==> src/rtl/alu_issue_ctrl_pkg.sv <==
// Shared types and constants for the ALU issue controller: FSM states,
// opcode encodings and the HALT flag position in the instruction word.
package alu_issue_ctrl_pkg;

  typedef enum logic [2:0] {
    ST_IDLE,
    ST_FETCH,
    ST_ISSUE,
    ST_WAIT,
    ST_WRITE,
    ST_DONE
  } state_t;

  localparam logic [2:0] OP_NOP = 3'd0;
  localparam logic [2:0] OP_ADD = 3'd1;
  localparam logic [2:0] OP_SUB = 3'd2;
  localparam logic [2:0] OP_MUL = 3'd3;
  localparam logic [2:0] OP_AND = 3'd4;
  localparam logic [2:0] OP_OR  = 3'd5;
  localparam logic [2:0] OP_NOT = 3'd6;
  localparam logic [2:0] OP_XOR = 3'd7;

  localparam int HALT_BIT = 7;

  function automatic logic is_halt(input logic [7:0] ins);
    return ins[HALT_BIT];
  endfunction

endpackage

==> src/rtl/alu_issue_ctrl_if.sv <==
// Memory and ALU side bus of the issue controller. The controller connects
// through the master modport; memories and the ALU sit behind slave.
interface alu_issue_ctrl_if #(
  parameter int ADDR_W = 8,
  parameter int DATA_W = 16
);
  logic [ADDR_W-1:0] im_addr_out;
  logic [7:0]        im_data_in;
  logic [ADDR_W-1:0] dm_addr_out;
  logic [DATA_W-1:0] a_data_in;
  logic [DATA_W-1:0] b_data_in;
  logic              alu_en_out;
  logic [7:0]        alu_ins_out;
  logic [DATA_W-1:0] alu_a_out;
  logic [DATA_W-1:0] alu_b_out;
  logic [DATA_W-1:0] alu_c_in;
  logic              alu_c_valid_in;
  logic              om_we_out;
  logic [ADDR_W-1:0] om_addr_out;
  logic [DATA_W-1:0] om_data_out;

  modport master (
    output im_addr_out, dm_addr_out, alu_en_out, alu_ins_out, alu_a_out,
           alu_b_out, om_we_out, om_addr_out, om_data_out,
    input  im_data_in, a_data_in, b_data_in, alu_c_in, alu_c_valid_in
  );

  modport slave (
    input  im_addr_out, dm_addr_out, alu_en_out, alu_ins_out, alu_a_out,
           alu_b_out, om_we_out, om_addr_out, om_data_out,
    output im_data_in, a_data_in, b_data_in, alu_c_in, alu_c_valid_in
  );
endinterface

==> src/rtl/alu_issue_wdog.sv <==
// ALU result watchdog: load restarts the count, count advances it once per
// cycle, expire is high on the TIMEOUT-th counted cycle.
module alu_issue_wdog #(
  parameter int TIMEOUT = 4
) (
  input  logic CLK,
  input  logic RST,
  input  logic load,
  input  logic count,
  output logic expire
);
  localparam int CNT_W = $clog2(TIMEOUT + 1);

  logic [CNT_W-1:0] cnt_reg;

  assign expire = count && (cnt_reg == CNT_W'(TIMEOUT - 1));

  always_ff @(posedge CLK or posedge RST) begin
    if (RST) begin
      cnt_reg <= '0;
    end else if (load) begin
      cnt_reg <= '0;
    end else if (count && !expire) begin
      cnt_reg <= cnt_reg + CNT_W'(1);
    end
  end
endmodule

==> src/rtl/alu_issue_ctrl.sv <==
// Sequences a program through an external ALU: fetch, issue, wait, write back.
// Optional busy-cycle counter output enabled by defining ALU_ISSUE_CYC_CNT_EN.
module alu_issue_ctrl
  import alu_issue_ctrl_pkg::*;
#(
  parameter int ADDR_W  = 8,
  parameter int DATA_W  = 16,
  parameter int TIMEOUT = 4
) (
  input  logic              CLK,
  input  logic              RST,
  input  logic              start_in,
  input  logic [ADDR_W-1:0] len_in,
  output logic              busy_out,
  output logic              done_out,
  output logic              err_out,
`ifdef ALU_ISSUE_CYC_CNT_EN
  output logic [15:0]       cyc_cnt_out,
`endif
  alu_issue_ctrl_if.master  bus
);

  state_t            state_reg, state_next;
  logic [ADDR_W-1:0] pc_reg, len_reg;
  logic [ADDR_W-1:0] pc_inc;
  logic              err_reg;
  logic [7:0]        ins_reg;
  logic [DATA_W-1:0] a_reg, b_reg, c_reg;
  logic              start_accept;
  logic              issue_fire;
  logic              wdog_expire;

  assign start_accept = (state_reg == ST_IDLE) && start_in;
  assign issue_fire   = (state_reg == ST_ISSUE) && !is_halt(bus.im_data_in);
  assign pc_inc       = pc_reg + ADDR_W'(1);

  alu_issue_wdog #(.TIMEOUT(TIMEOUT)) u_wdog (
    .CLK    (CLK),
    .RST    (RST),
    .load   (issue_fire),
    .count  (state_reg == ST_WAIT),
    .expire (wdog_expire)
  );

  always_ff @(posedge CLK or posedge RST) begin
    if (RST) begin
      state_reg <= ST_IDLE;
    end else begin
      state_reg <= state_next;
    end
  end

  always_comb begin
    state_next = state_reg;
    case (state_reg)
      ST_IDLE: begin
        if (start_in) begin
          state_next = (len_in == '0) ? ST_DONE : ST_FETCH;
        end
      end
      ST_FETCH: state_next = ST_ISSUE;
      ST_ISSUE: state_next = is_halt(bus.im_data_in) ? ST_DONE : ST_WAIT;
      ST_WAIT: begin
        if (bus.alu_c_valid_in) begin
          state_next = ST_WRITE;
        end else if (wdog_expire) begin
          state_next = ST_DONE;
        end
      end
      // pc_inc cannot wrap before matching len_reg, since len_reg < 2^ADDR_W
      ST_WRITE: state_next = (pc_inc == len_reg) ? ST_DONE : ST_FETCH;
      ST_DONE:  state_next = ST_IDLE;
      default:  state_next = ST_IDLE;
    endcase
  end

  always_ff @(posedge CLK or posedge RST) begin
    if (RST) begin
      pc_reg  <= '0;
      len_reg <= '0;
      err_reg <= 1'b0;
      ins_reg <= '0;
      a_reg   <= '0;
      b_reg   <= '0;
      c_reg   <= '0;
    end else begin
      if (start_accept) begin
        len_reg <= len_in;
        pc_reg  <= '0;
        err_reg <= 1'b0;
      end
      if (issue_fire) begin
        ins_reg <= bus.im_data_in;
        a_reg   <= bus.a_data_in;
        b_reg   <= bus.b_data_in;
      end
      if (state_reg == ST_WAIT) begin
        if (bus.alu_c_valid_in) begin
          c_reg <= bus.alu_c_in;
        end else if (wdog_expire) begin
          err_reg <= 1'b1;
        end
      end
      if (state_reg == ST_WRITE) begin
        pc_reg <= pc_inc;
      end
    end
  end

  // ALU operands pass straight through during ISSUE and are held afterwards
  assign bus.alu_en_out  = issue_fire;
  assign bus.alu_ins_out = issue_fire ? bus.im_data_in : ins_reg;
  assign bus.alu_a_out   = issue_fire ? bus.a_data_in  : a_reg;
  assign bus.alu_b_out   = issue_fire ? bus.b_data_in  : b_reg;

  assign bus.im_addr_out = pc_reg;
  assign bus.dm_addr_out = pc_reg;
  assign bus.om_we_out   = (state_reg == ST_WRITE);
  assign bus.om_addr_out = pc_reg;
  assign bus.om_data_out = c_reg;

  assign busy_out = (state_reg != ST_IDLE);
  assign done_out = (state_reg == ST_DONE);
  assign err_out  = err_reg;

`ifdef ALU_ISSUE_CYC_CNT_EN
  logic [15:0] cyc_cnt_reg;

  always_ff @(posedge CLK or posedge RST) begin
    if (RST) begin
      cyc_cnt_reg <= '0;
    end else if (start_accept) begin
      cyc_cnt_reg <= '0;
    end else if ((state_reg != ST_IDLE) && (cyc_cnt_reg != 16'hFFFF)) begin
      cyc_cnt_reg <= cyc_cnt_reg + 16'd1;
    end
  end

  assign cyc_cnt_out = cyc_cnt_reg;
`endif

endmodule
==> src/flat_wrapper.sv <==
// flat-port wrapper written by rule: the top's interface ports become plain ports
module alu_issue_ctrl_flat import alu_issue_ctrl_pkg::*;
#(
  parameter int ADDR_W  = 8,
  parameter int DATA_W  = 16,
  parameter int TIMEOUT = 4
)
  (CLK, RST, start_in, len_in, busy_out, done_out, err_out, bus_im_addr_out, bus_dm_addr_out, bus_alu_en_out, bus_alu_ins_out, bus_alu_a_out, bus_alu_b_out, bus_om_we_out, bus_om_addr_out, bus_om_data_out, bus_im_data_in, bus_a_data_in, bus_b_data_in, bus_alu_c_in, bus_alu_c_valid_in);
  alu_issue_ctrl_if #(.ADDR_W(ADDR_W), .DATA_W(DATA_W)) bus_i ();
  input  logic CLK;
  input  logic RST;
  input  logic start_in;
  input  logic [ADDR_W-1:0] len_in;
  output logic busy_out;
  output logic done_out;
  output logic err_out;
  output wire logic [$bits(bus_i.im_addr_out)-1:0] bus_im_addr_out;
  output wire logic [$bits(bus_i.dm_addr_out)-1:0] bus_dm_addr_out;
  output wire logic [$bits(bus_i.alu_en_out)-1:0] bus_alu_en_out;
  output wire logic [$bits(bus_i.alu_ins_out)-1:0] bus_alu_ins_out;
  output wire logic [$bits(bus_i.alu_a_out)-1:0] bus_alu_a_out;
  output wire logic [$bits(bus_i.alu_b_out)-1:0] bus_alu_b_out;
  output wire logic [$bits(bus_i.om_we_out)-1:0] bus_om_we_out;
  output wire logic [$bits(bus_i.om_addr_out)-1:0] bus_om_addr_out;
  output wire logic [$bits(bus_i.om_data_out)-1:0] bus_om_data_out;
  input wire logic [$bits(bus_i.im_data_in)-1:0] bus_im_data_in;
  input wire logic [$bits(bus_i.a_data_in)-1:0] bus_a_data_in;
  input wire logic [$bits(bus_i.b_data_in)-1:0] bus_b_data_in;
  input wire logic [$bits(bus_i.alu_c_in)-1:0] bus_alu_c_in;
  input wire logic [$bits(bus_i.alu_c_valid_in)-1:0] bus_alu_c_valid_in;
  assign bus_im_addr_out = bus_i.im_addr_out;
  assign bus_dm_addr_out = bus_i.dm_addr_out;
  assign bus_alu_en_out = bus_i.alu_en_out;
  assign bus_alu_ins_out = bus_i.alu_ins_out;
  assign bus_alu_a_out = bus_i.alu_a_out;
  assign bus_alu_b_out = bus_i.alu_b_out;
  assign bus_om_we_out = bus_i.om_we_out;
  assign bus_om_addr_out = bus_i.om_addr_out;
  assign bus_om_data_out = bus_i.om_data_out;
  assign bus_i.im_data_in = bus_im_data_in;
  assign bus_i.a_data_in = bus_a_data_in;
  assign bus_i.b_data_in = bus_b_data_in;
  assign bus_i.alu_c_in = bus_alu_c_in;
  assign bus_i.alu_c_valid_in = bus_alu_c_valid_in;
  alu_issue_ctrl #(.ADDR_W(ADDR_W), .DATA_W(DATA_W), .TIMEOUT(TIMEOUT)) u_core (.CLK(CLK), .RST(RST), .start_in(start_in), .len_in(len_in), .busy_out(busy_out), .done_out(done_out), .err_out(err_out), .bus(bus_i));
endmodule
==> config.mk <==
export PLATFORM = ihp-sg13g2
export DESIGN_NAME = alu_issue_ctrl_flat
export DESIGN_NICKNAME = d
export VERILOG_FILES = /design/src/rtl/alu_issue_ctrl_pkg.sv /design/src/rtl/alu_issue_ctrl_if.sv /design/src/rtl/alu_issue_wdog.sv /design/src/rtl/alu_issue_ctrl.sv /design/src/flat_wrapper.sv
export SDC_FILE = /design/constraint.sdc
export NUM_CORES = 1
export LEC_CHECK = 0
export BUFFER_PORTS_ARGS = -buffer_cell sg13g2_buf_1
export CAP_MARGIN = 25
export CELL_PAD_IN_SITES_DETAIL_PLACEMENT = 0
export CELL_PAD_IN_SITES_GLOBAL_PLACEMENT = 2
export CORE_MARGIN = 20
export CORE_UTILIZATION = 36
export CTS_CLUSTER_DIAMETER = 60
export DETAILED_ROUTE_END_ITERATION = 10
export PLACE_DENSITY = 0.95
export SKIP_CTS_REPAIR_TIMING = 1
export SYNTH_ARGS = -nofsm -noshare
export SYNTH_HDL_FRONTEND = slang
export SYNTH_SLANG_ARGS = --single-unit
==> constraint.sdc <==
create_clock -name CLK -period 5.3 [get_ports CLK]
set_input_delay 0.795 -clock CLK [delete_from_list [all_inputs] [get_ports CLK]]
set_output_delay 0.795 -clock CLK [all_outputs]
set_load 0.005 [all_outputs]
# After elaboration in Yosys (flattened, before gate mapping)
# Cells that the tools add are included.
op_classes:
  n_addsub: 2
  reduce_logical: 13
  n_mux: 18
  n_eq_ne: 9
op_table:
  columns: ["op", "count"]
  rows:
  - ["two-way mux 16 bit", 2]
  - ["two-way mux 3 bit", 8]
  - ["two-way mux 8 bit", 3]
  - ["one-hot mux 3 bit (5 select lines)", 1]
  - ["== test 3 x 2 -> 1 bit (second input constant)", 3]
  - ["adder 8 x 1 -> 8 bit (second input constant)", 1]
  - ["== test 8 bit", 1]
  - ["logical NOT 8 bit", 1]
  - ["== test 3 bit (second input constant)", 2]
  - ["logical AND 1 bit", 4]
  - ["two-way mux 1 bit", 4]
  - ["AND reduction 2 bit", 2]
  - ["nonzero test 2 bit", 2]
  - ["adder 3 x 1 -> 3 bit (second input constant)", 1]
  - ["== test 3 x 1 -> 1 bit (second input constant)", 1]
  - ["logical NOT 3 bit", 1]
  - ["!= test 3 x 2 -> 1 bit (second input constant)", 1]
  - ["nonzero test 3 bit", 1]
  - ["logical NOT 1 bit", 2]
  - ["!= test 2 bit (second input constant)", 1]
word_totals:
  input_bits: 68
  output_inout_bits: 85
  register_bits: 79
  wordCells: 51

# Logic depth before layout (Yosys ltp)
# Gate-level depths: netlist (run 1).
depth:
  ltp_word: 6
  mapped_depth: 7

# Hierarchy
# Synthesis (run 1) repeated with hierarchy kept, for this count alone.
unflattened:
  hier_cells: 271
  area_unflattened_um2: 6294.1
by_module_without_submodules:
  columns: ["mod", "cells_per_inst", "n_inst", "seq_area_each_um2", "area_per_inst_um2"]
  rows:
  - ["alu_issue_ctrl", 256, 1, 3723.1, 6040.1]
  - ["alu_issue_wdog", 15, 1, 147.0, 254.0]

# Worst setup path before layout (run 1)
# No wires, ideal clock.
synth_path:
  kind: "input to output"
  start: "input port bus_im_data_in[7]"
  end: "output port bus_alu_ins_out[0]"
  required_ps: 4505
  arrival_ps: 1397
  slack_ps: 3108
  path_stages: 5
  cell_sequence: "nor2b_1 -> nand2_1 -> buf_1 -> buf_1 -> mux2_1"
synth_between:
  elab_chain_cells: 3
synth_lines:
  columns: ["element", "line_no", "text"]
  rows:
  - ["from (decl)", "flat_wrapper.sv:26", "input wire logic [$bits(bus_i.im_data_in)-1:0] bus_im_data_in;"]
  - ["logical NOT 1 bit", "alu_issue_ctrl.sv:34", "assign issue_fire = (state_reg == ST_ISSUE) && !is_halt(bus.im_data_in);"]
  - ["logical AND 1 bit", "alu_issue_ctrl.sv:34", null]
  - ["two-way mux 8 bit", "alu_issue_ctrl.sv:112", "assign bus.alu_ins_out = issue_fire ? bus.im_data_in : ins_reg;"]
  - ["to (decl)", "flat_wrapper.sv:20", "output wire logic [$bits(bus_i.alu_ins_out)-1:0] bus_alu_ins_out;"]
# No other way between the ends.

# Final worst setup path (run 1)
layout_path:
  start: "input port bus_im_data_in[7]"
  end: "output port bus_alu_a_out[4]"
layout_between:
  elab_chain_cells: 3
layout_lines:
  columns: ["element", "line_no", "text"]
  rows:
  - ["logical NOT 1 bit", "alu_issue_ctrl.sv:34", null]
  - ["logical AND 1 bit", "alu_issue_ctrl.sv:34", null]
  - ["two-way mux 16 bit", "alu_issue_ctrl.sv:113", "assign bus.alu_a_out = issue_fire ? bus.a_data_in : a_reg;"]
  - ["to (decl)", "flat_wrapper.sv:21", "output wire logic [$bits(bus_i.alu_a_out)-1:0] bus_alu_a_out;"]
# No other way between the ends.

==> results of run 1 <==
layout by cell type, fill, tap and decap left out:
cell,count
o21ai_1,16
inv_1,8
nor2_1,13
buf_1,179
buf_4,1
inv_2,1
nor4_1,2
nor3_2,1
or2_2,1
or2_1,2
mux2_1,65
nor2b_1,5
a21o_1,2
a21oi_1,9
and2_1,6
a21o_2,1
buf_8,16
nand2b_1,7
xnor2_1,4
or4_1,1
a22oi_1,3
dfrbpq_1,79
nand4_1,1
nand3b_1,5
or3_1,1
a221oi_1,2
nor3_1,7
and3_1,1
xor2_1,3
nand2_2,1
nand2_1,7
nand3_1,4
critical path, cell delays in order:
cell and delay, ps:
buf_1 60, nor2b_1 80, nand2_1 210, buf_1 230
buf_1 220, mux2_1 190, buf_1 90
report_power, final:
part,switching (uW),total [uW],internal [uW]
sequential,77.2,1250,1170
combinational,250,554,304
clock,150,378,227
total,477,2180,1700
cells by family after synthesis:
logic type	count (synthesis)
buffers and inverters	37
DFF	79
xor gates and xnor gates	7
and+or+nand+nor	65
muxes	65
AOI/OAI and AO/OA	33
layout make-up:
class / count / share of cell area [%]
clock inverter: 1 / 0.06959
inverter: 8 / 0.5799
multi-input combinational: 170 / 28.25
clock buffer: 17 / 5.010
sequential: 79 / 49.48
timing repair buffer: 179 / 16.61
Yosys cell counts:
cell type / count
nor2b_1: 5
or2_1: 2
buf_16: 1
xor2_1: 3
nand2_2: 1
a221oi_1: 2
or4_1: 1
a21o_1: 2
xnor2_1: 4
nand2_1: 7
nand2b_1: 7
nand4_1: 1
buf_4: 2
nor3_2: 1
nor2_1: 13
buf_1: 21
a21oi_1: 9
nor3_1: 7
mux2_1: 65
or3_1: 1
dfrbpq_1: 79
inv_2: 1
nand3_1: 4
o21ai_1: 16
and2_1: 6
or2_2: 1
nor4_1: 2
buf_2: 5
inv_1: 7
a22oi_1: 3
a21o_2: 1
nand3b_1: 5
and3_1: 1
routing by layer:
layer | GRT usage, % | vias to the layer above
Metal5 | 0 | -
Metal3 | 9.761 | 25
Metal2 | 15.50 | 1183
Metal1 | - | 1375
Metal4 | 0.08985 | 0
per-stage QoR:
stage          cell area (um2)  instances  hold slack, ps  util [%]
3_5_place_dp              7425        436           274.2     43.45
3_3_place_gp              7425        436           262.4     43.45
6_report                  7822        454           276.6     45.77
4_1_cts                   7822        454           283.8     45.77
2_1_floorplan             6398        286           261.0         -
5_1_grt                   7822        454           290.4     45.77
worst max path at each step:
stage                                 start            endpoint  slack (ps)  depth (start not counted)
after floorplan                         RST     u_core.a_reg[0]        2930                          1
after global placement    bus_im_data_in[7]    bus_alu_a_out[0]        2650                          7
after detailed placement  bus_im_data_in[7]  bus_alu_ins_out[0]        2600                          7
after CTS                 bus_im_data_in[7]    bus_alu_a_out[4]        2600                          7
after global routing      bus_im_data_in[7]  bus_alu_ins_out[3]        2470                          7
final                     bus_im_data_in[7]    bus_alu_a_out[4]        2620                          7
==> key figures, run 1 <==
Setup path
  – Critical path capture point type: output port
  – Startpoint types: input pin
  – Setup CP Type: in2out
  – FF-to-FF End: u_core.bus.om_data_out[7]
  – FF-to-FF path depth: 7
  – Critical Path AT: 1880 ps
  – CP Max Fanout: 8
  – Worst R2R Setup Slack: 3720 ps
  – Crit path required time: 4510 ps
  – Worst r2r src: u_core.state_reg[1]

Global routing
  – Largest net degree at the start of global routing: 17
  – Total GRT Usage: 6.167%
  – Grt ovf: 0
  – Vias in the first global route: 2872
  – Initial antenna violation count: 0
  – First-pass GRT wire length: 20.56 mm

Placement
  – IO Port Bufs: 152
  – Routability cong.: 0.5574
  – Setup WS pre-CTS: 2604 ps
  – DP HPWL: 11.05 mm

Worst hold path
  – Hold Startpoint: u_core.ins_reg[7]
  – Hold Path Sink: u_core.ins_reg[7]
  – Hold crit path type: reg2reg
  – Worst Hold Depth: 1

Logic synthesis
  – Sequential area share after synthesis: 60.49%
  – Proportion of netlist area held by the largest area contributor: 60.49%
  – Simple-gate share of the synthesized area: 9.388%
  – Synth area leaders: dfrbpq_1 60%, mux2_1 18%, buf_1 2.4%, o21ai_1 2.3%, nor2_1 1.5%
  – Avg Cell Area, Syn: 22.37 um2
  – Compound-Gate Fraction of Synth Area: 5.132%
  – Synth Warn #: 1
  – Total nets after synthesis: 354
  – Cells after synthesis: 286
  – Post-synthesis xor/xnor area fraction: 1.588%
  – Register bit total from synthesis: 79
  – Largest family of logic cells by synthesized area: multiplexers
  – Mux contribution to synthesized area: 18.43%
  – Post-Syn Area: 6398 um2
  – Yosys top cell by area: dfrbpq_1
  – Netlist cell types: 33

Drt
  – Max Used Layer: Metal4
  – WL/cell: 29.61 um
  – Routed vias/inst: 5.689
  – Metal3 WL: 5.957 mm
  – Post-Route WL: 13.44 mm
  – Post-route DRC: 0
  – Vias: 2583
  – WL Metal4: 127 um
  – 1st-pass router iterations: 4
  – WL Metal2: 7.358 mm
  – Routed Antenna Nets: 0
  – Detailed Route Iter0 Violations: 73

STA
  – Achievable frequency: 0.3734 GHz
  – Final WS setup: 2622 ps
  – Max-slew headroom: 82.94%
  – Setup-failing EPs final: 0
  – RSZ-0062 raised after global routing: false
  – Crit share post-route: 50.53%
  – Max-fanout violation count: 1
  – Actual slew at the worst max-slew pin: 427.7 ps
  – Fin crit period: 2678 ps
  – Final Slew Violations: 0
  – Number of hold violations in the final report: 0
  – Setup TNS: 0 ps
  – Clock skew: 3.238 ps

CTS
  – H-tree levels: 4
  – Sink Count: 79
  – Reg clk slew, reported paths: 30 ps
  – Num CTS Buffers: 17
  – CTS Buffer Depth: 2
  – TritonCTS clock tree: built
  – CTS root buffer: buf_4
  – Skew-Pair Late Insertion Delay: 330 ps

Die
  – Die width: 173.3 um
  – Core ar.: 17090 um2
  – Full die area: 30040 um2
  – Rows: 34
  – Die Height: 173.3 um
  – Starting utilization of the core area: 37.44%
  – # Taps: 0
  – # IOs: 153

Layout
  – FILL cells: 1013
  – Area growth from synthesis to layout: 22.26%
  – Register Area: 3870 um2
  – Diode count: 0
  – Layout net count: 523
  – Area of the multi-input gates: 2210 um2
  – Fraction of layout cells with a size suffix above 1: 4.846%

Pwr
  – Maximum VDD drop: 1.933 mV
  – Pleak: 0.6216 uW
  – Pwr Total: 2182 uW
  – PwrDens: 278.9 nW/um2

Outcome
  – Failing checks: max-fanout violations
  – Outcome: finished with violations

Run
  – # Max-Cap Violations: 0
Note: power is estimated with default switching activity, not from simulation.
==> run 2, diff against run 1 <==
--- a/config.mk
+++ b/config.mk
@@ -10,10 +10,10 @@
 export CELL_PAD_IN_SITES_DETAIL_PLACEMENT = 0
 export CELL_PAD_IN_SITES_GLOBAL_PLACEMENT = 2
 export CORE_MARGIN = 20
-export CORE_UTILIZATION = 36
+export CORE_UTILIZATION = 33
 export CTS_CLUSTER_DIAMETER = 60
 export DETAILED_ROUTE_END_ITERATION = 10
-export PLACE_DENSITY = 0.95
+export PLACE_DENSITY = 0.93
 export SKIP_CTS_REPAIR_TIMING = 1
 export SYNTH_ARGS = -nofsm -noshare
 export SYNTH_HDL_FRONTEND = slang
==> constraint.sdc (replaced) <==
create_clock -name CLK -period 2.6 [get_ports CLK]
set_input_delay 0.39 -clock CLK [delete_from_list [all_inputs] [get_ports CLK]]
set_output_delay 0.39 -clock CLK [all_outputs]
set_load 0.005 [all_outputs]
==> run 2 against run 1 <==
The run still ends with max-fanout violations unresolved. Sequential share of layout area fell by 2.2 points. First-iteration DRC count fell by 4.1%. Register-to-register slack got worse by 2700 ps. Wire length rose by 0.88%. Clock skew rose by 3.6 ps. Core utilization fell by 2.4 points. Critical path type is now reg2out. Largest cell class unchanged.
==> key figures, run 2 (synthesis results as in run 1) <==
Outcome
  – Outcome: finished with violations
  – Failing checks: max-fanout violations

STA
  – Actual slew at the worst max-slew pin: 431.5 ps
  – Final Slew Violations: 0
  – Max-fanout violation count: 1
  – Max-slew headroom: 82.79%
  – Fin crit period: 1914 ps
  – Crit share post-route: 73.63%
  – WHS: 274.0 ps
  – Setup-failing EPs final: 0
  – Setup TNS: 0 ps
  – RSZ-0062 raised after global routing: false
  – Achievable frequency: 0.5223 GHz
  – Clock skew: 6.819 ps
  – Number of hold violations in the final report: 0

Drt
  – WL Metal4: 67 um
  – Metal3 WL: 6.337 mm
  – Detailed Route Iter0 Violations: 70
  – Post-Route WL: 13.56 mm
  – Routed vias/inst: 5.591
  – Routed Antenna Nets: 0
  – WL Metal2: 7.157 mm
  – Vias: 2544
  – Post-route DRC: 0
  – WL/cell: 29.80 um
  – 1st-pass router iterations: 4

Worst hold path
  – Hold crit path type: reg2reg

Layout
  – Most frequent cells in the layout: 179 x buf_1, 79 x dfrbpq_1, 65 x mux2_1, 16 x o21ai_1, 16 x buf_16
  – Fraction of layout cells with a size suffix above 1: 5.055%
  – Final Instance Area: 8188 um2
  – Diode count: 0
  – Layout net count: 524
  – Most common cell after layout, fill and taps aside: buf_1
  – Area growth from synthesis to layout: 27.99%
  – FILL cells: 1136

Die
  – Starting utilization of the core area: 33.89%
  – Core ar.: 18880 um2
  – Full die area: 32130 um2
  – Rows: 36
  – # Taps: 0
  – Die width: 179.2 um
  – Die Height: 179.2 um
  – # IOs: 153

Pwr
  – Pwr Total: 4982 uW
  – Pleak: 0.7194 uW
  – PwrDens: 608.5 nW/um2
  – Maximum VDD drop: 7.446 mV

CTS
  – CTS root buffer: buf_8
  – Sink Count: 79
  – Reg clk slew, reported paths: 30 ps
  – TritonCTS clock tree: built
  – H-tree levels: 4
  – CTS Buffer Depth: 2
  – Num CTS Buffers: 17
  – Skew-Pair Late Insertion Delay: 290 ps

Setup path
  – Worst r2r src: u_core.state_reg[1]
  – Critical path capture point type: output port
  – Setup CP Type: reg2out
  – Critical path capture point: bus_alu_b_out[15]
  – Worst R2R Setup Slack: 1050 ps
  – Startpoint types: flip-flop
  – Crit path required time: 2210 ps
  – FF-to-FF path depth: 7
  – CP startpoint: u_core.state_reg[0]
  – Critical Path AT: 1520 ps
  – FF-to-FF End: u_core.bus.om_data_out[0]
  – CP Max Fanout: 8

Global routing
  – Grt ovf: 0
  – First-pass GRT wire length: 19.99 mm
  – Total GRT Usage: 5.728%
  – Initial antenna violation count: 0
  – Largest net degree at the start of global routing: 17
  – Vias in the first global route: 2834

Placement
  – Routability cong.: 0.5911
  – Dpl cell area: 7434 um2
  – IO Port Bufs: 152
  – DP HPWL: 11.20 mm

Run
  – # Max-Cap Violations: 0
run 2: worst min path at each step:
stage / cells after the start / end / slack, ps / from
finish: 1 / u_core.ins_reg[7] / 270 / u_core.ins_reg[7]
global placement: 1 / u_core.ins_reg[7] / 260 / u_core.ins_reg[7]
global route: 2 / u_core.bus.om_data_out[2] / 270 / bus_alu_c_in[2]
detailed placement: 1 / u_core.ins_reg[7] / 270 / u_core.ins_reg[7]
floorplan: 1 / u_core.ins_reg[7] / 260 / u_core.ins_reg[7]
CTS: 2 / u_core.bus.om_data_out[2] / 260 / bus_alu_c_in[2]
run 2: per-layer routing:
metal	GRT usage (%)	part of all wire, %	up-vias
Metal5	0	0	-
Metal4	0	0.49	0
Metal1	-	-	1381
Metal2	13.99	53	1149
Metal3	9.418	47	14
run 2: cell type report:
cell class | count | area [um2] | share of cell area (%)
repair buffers | 180 | 1308 | 15.98
multi-input cells | 170 | 2210 | 26.99
flip-flops and latches | 79 | 3870 | 47.26
clock inverters | 1 | 5.443 | 0.06647
inverters | 8 | 45.36 | 0.5540
clock buffers | 17 | 749.3 | 9.151
run 2: where the power goes:
group	switching [uW]	internal, uW
sequential	162	2390
combinational	505	621
clock	380	920
total	1050	3930
run 2: worst max-delay path: stages, from the launching register on:
cell      delay (ps)
dfrbpq_1         250
nor2_1            70
nand2_1          140
buf_1            230
buf_1            250
mux2_1           220
buf_1             90
run 2: stage by stage:
step	setup slack [ps]	instances	util, %
final	685.5	455	43.38
after global routing	524.9	455	43.38
after CTS	642.6	455	43.38
after detailed placement	721.0	437	39.38
after global placement	781.3	437	39.38
after floorplan	630.9	286	-
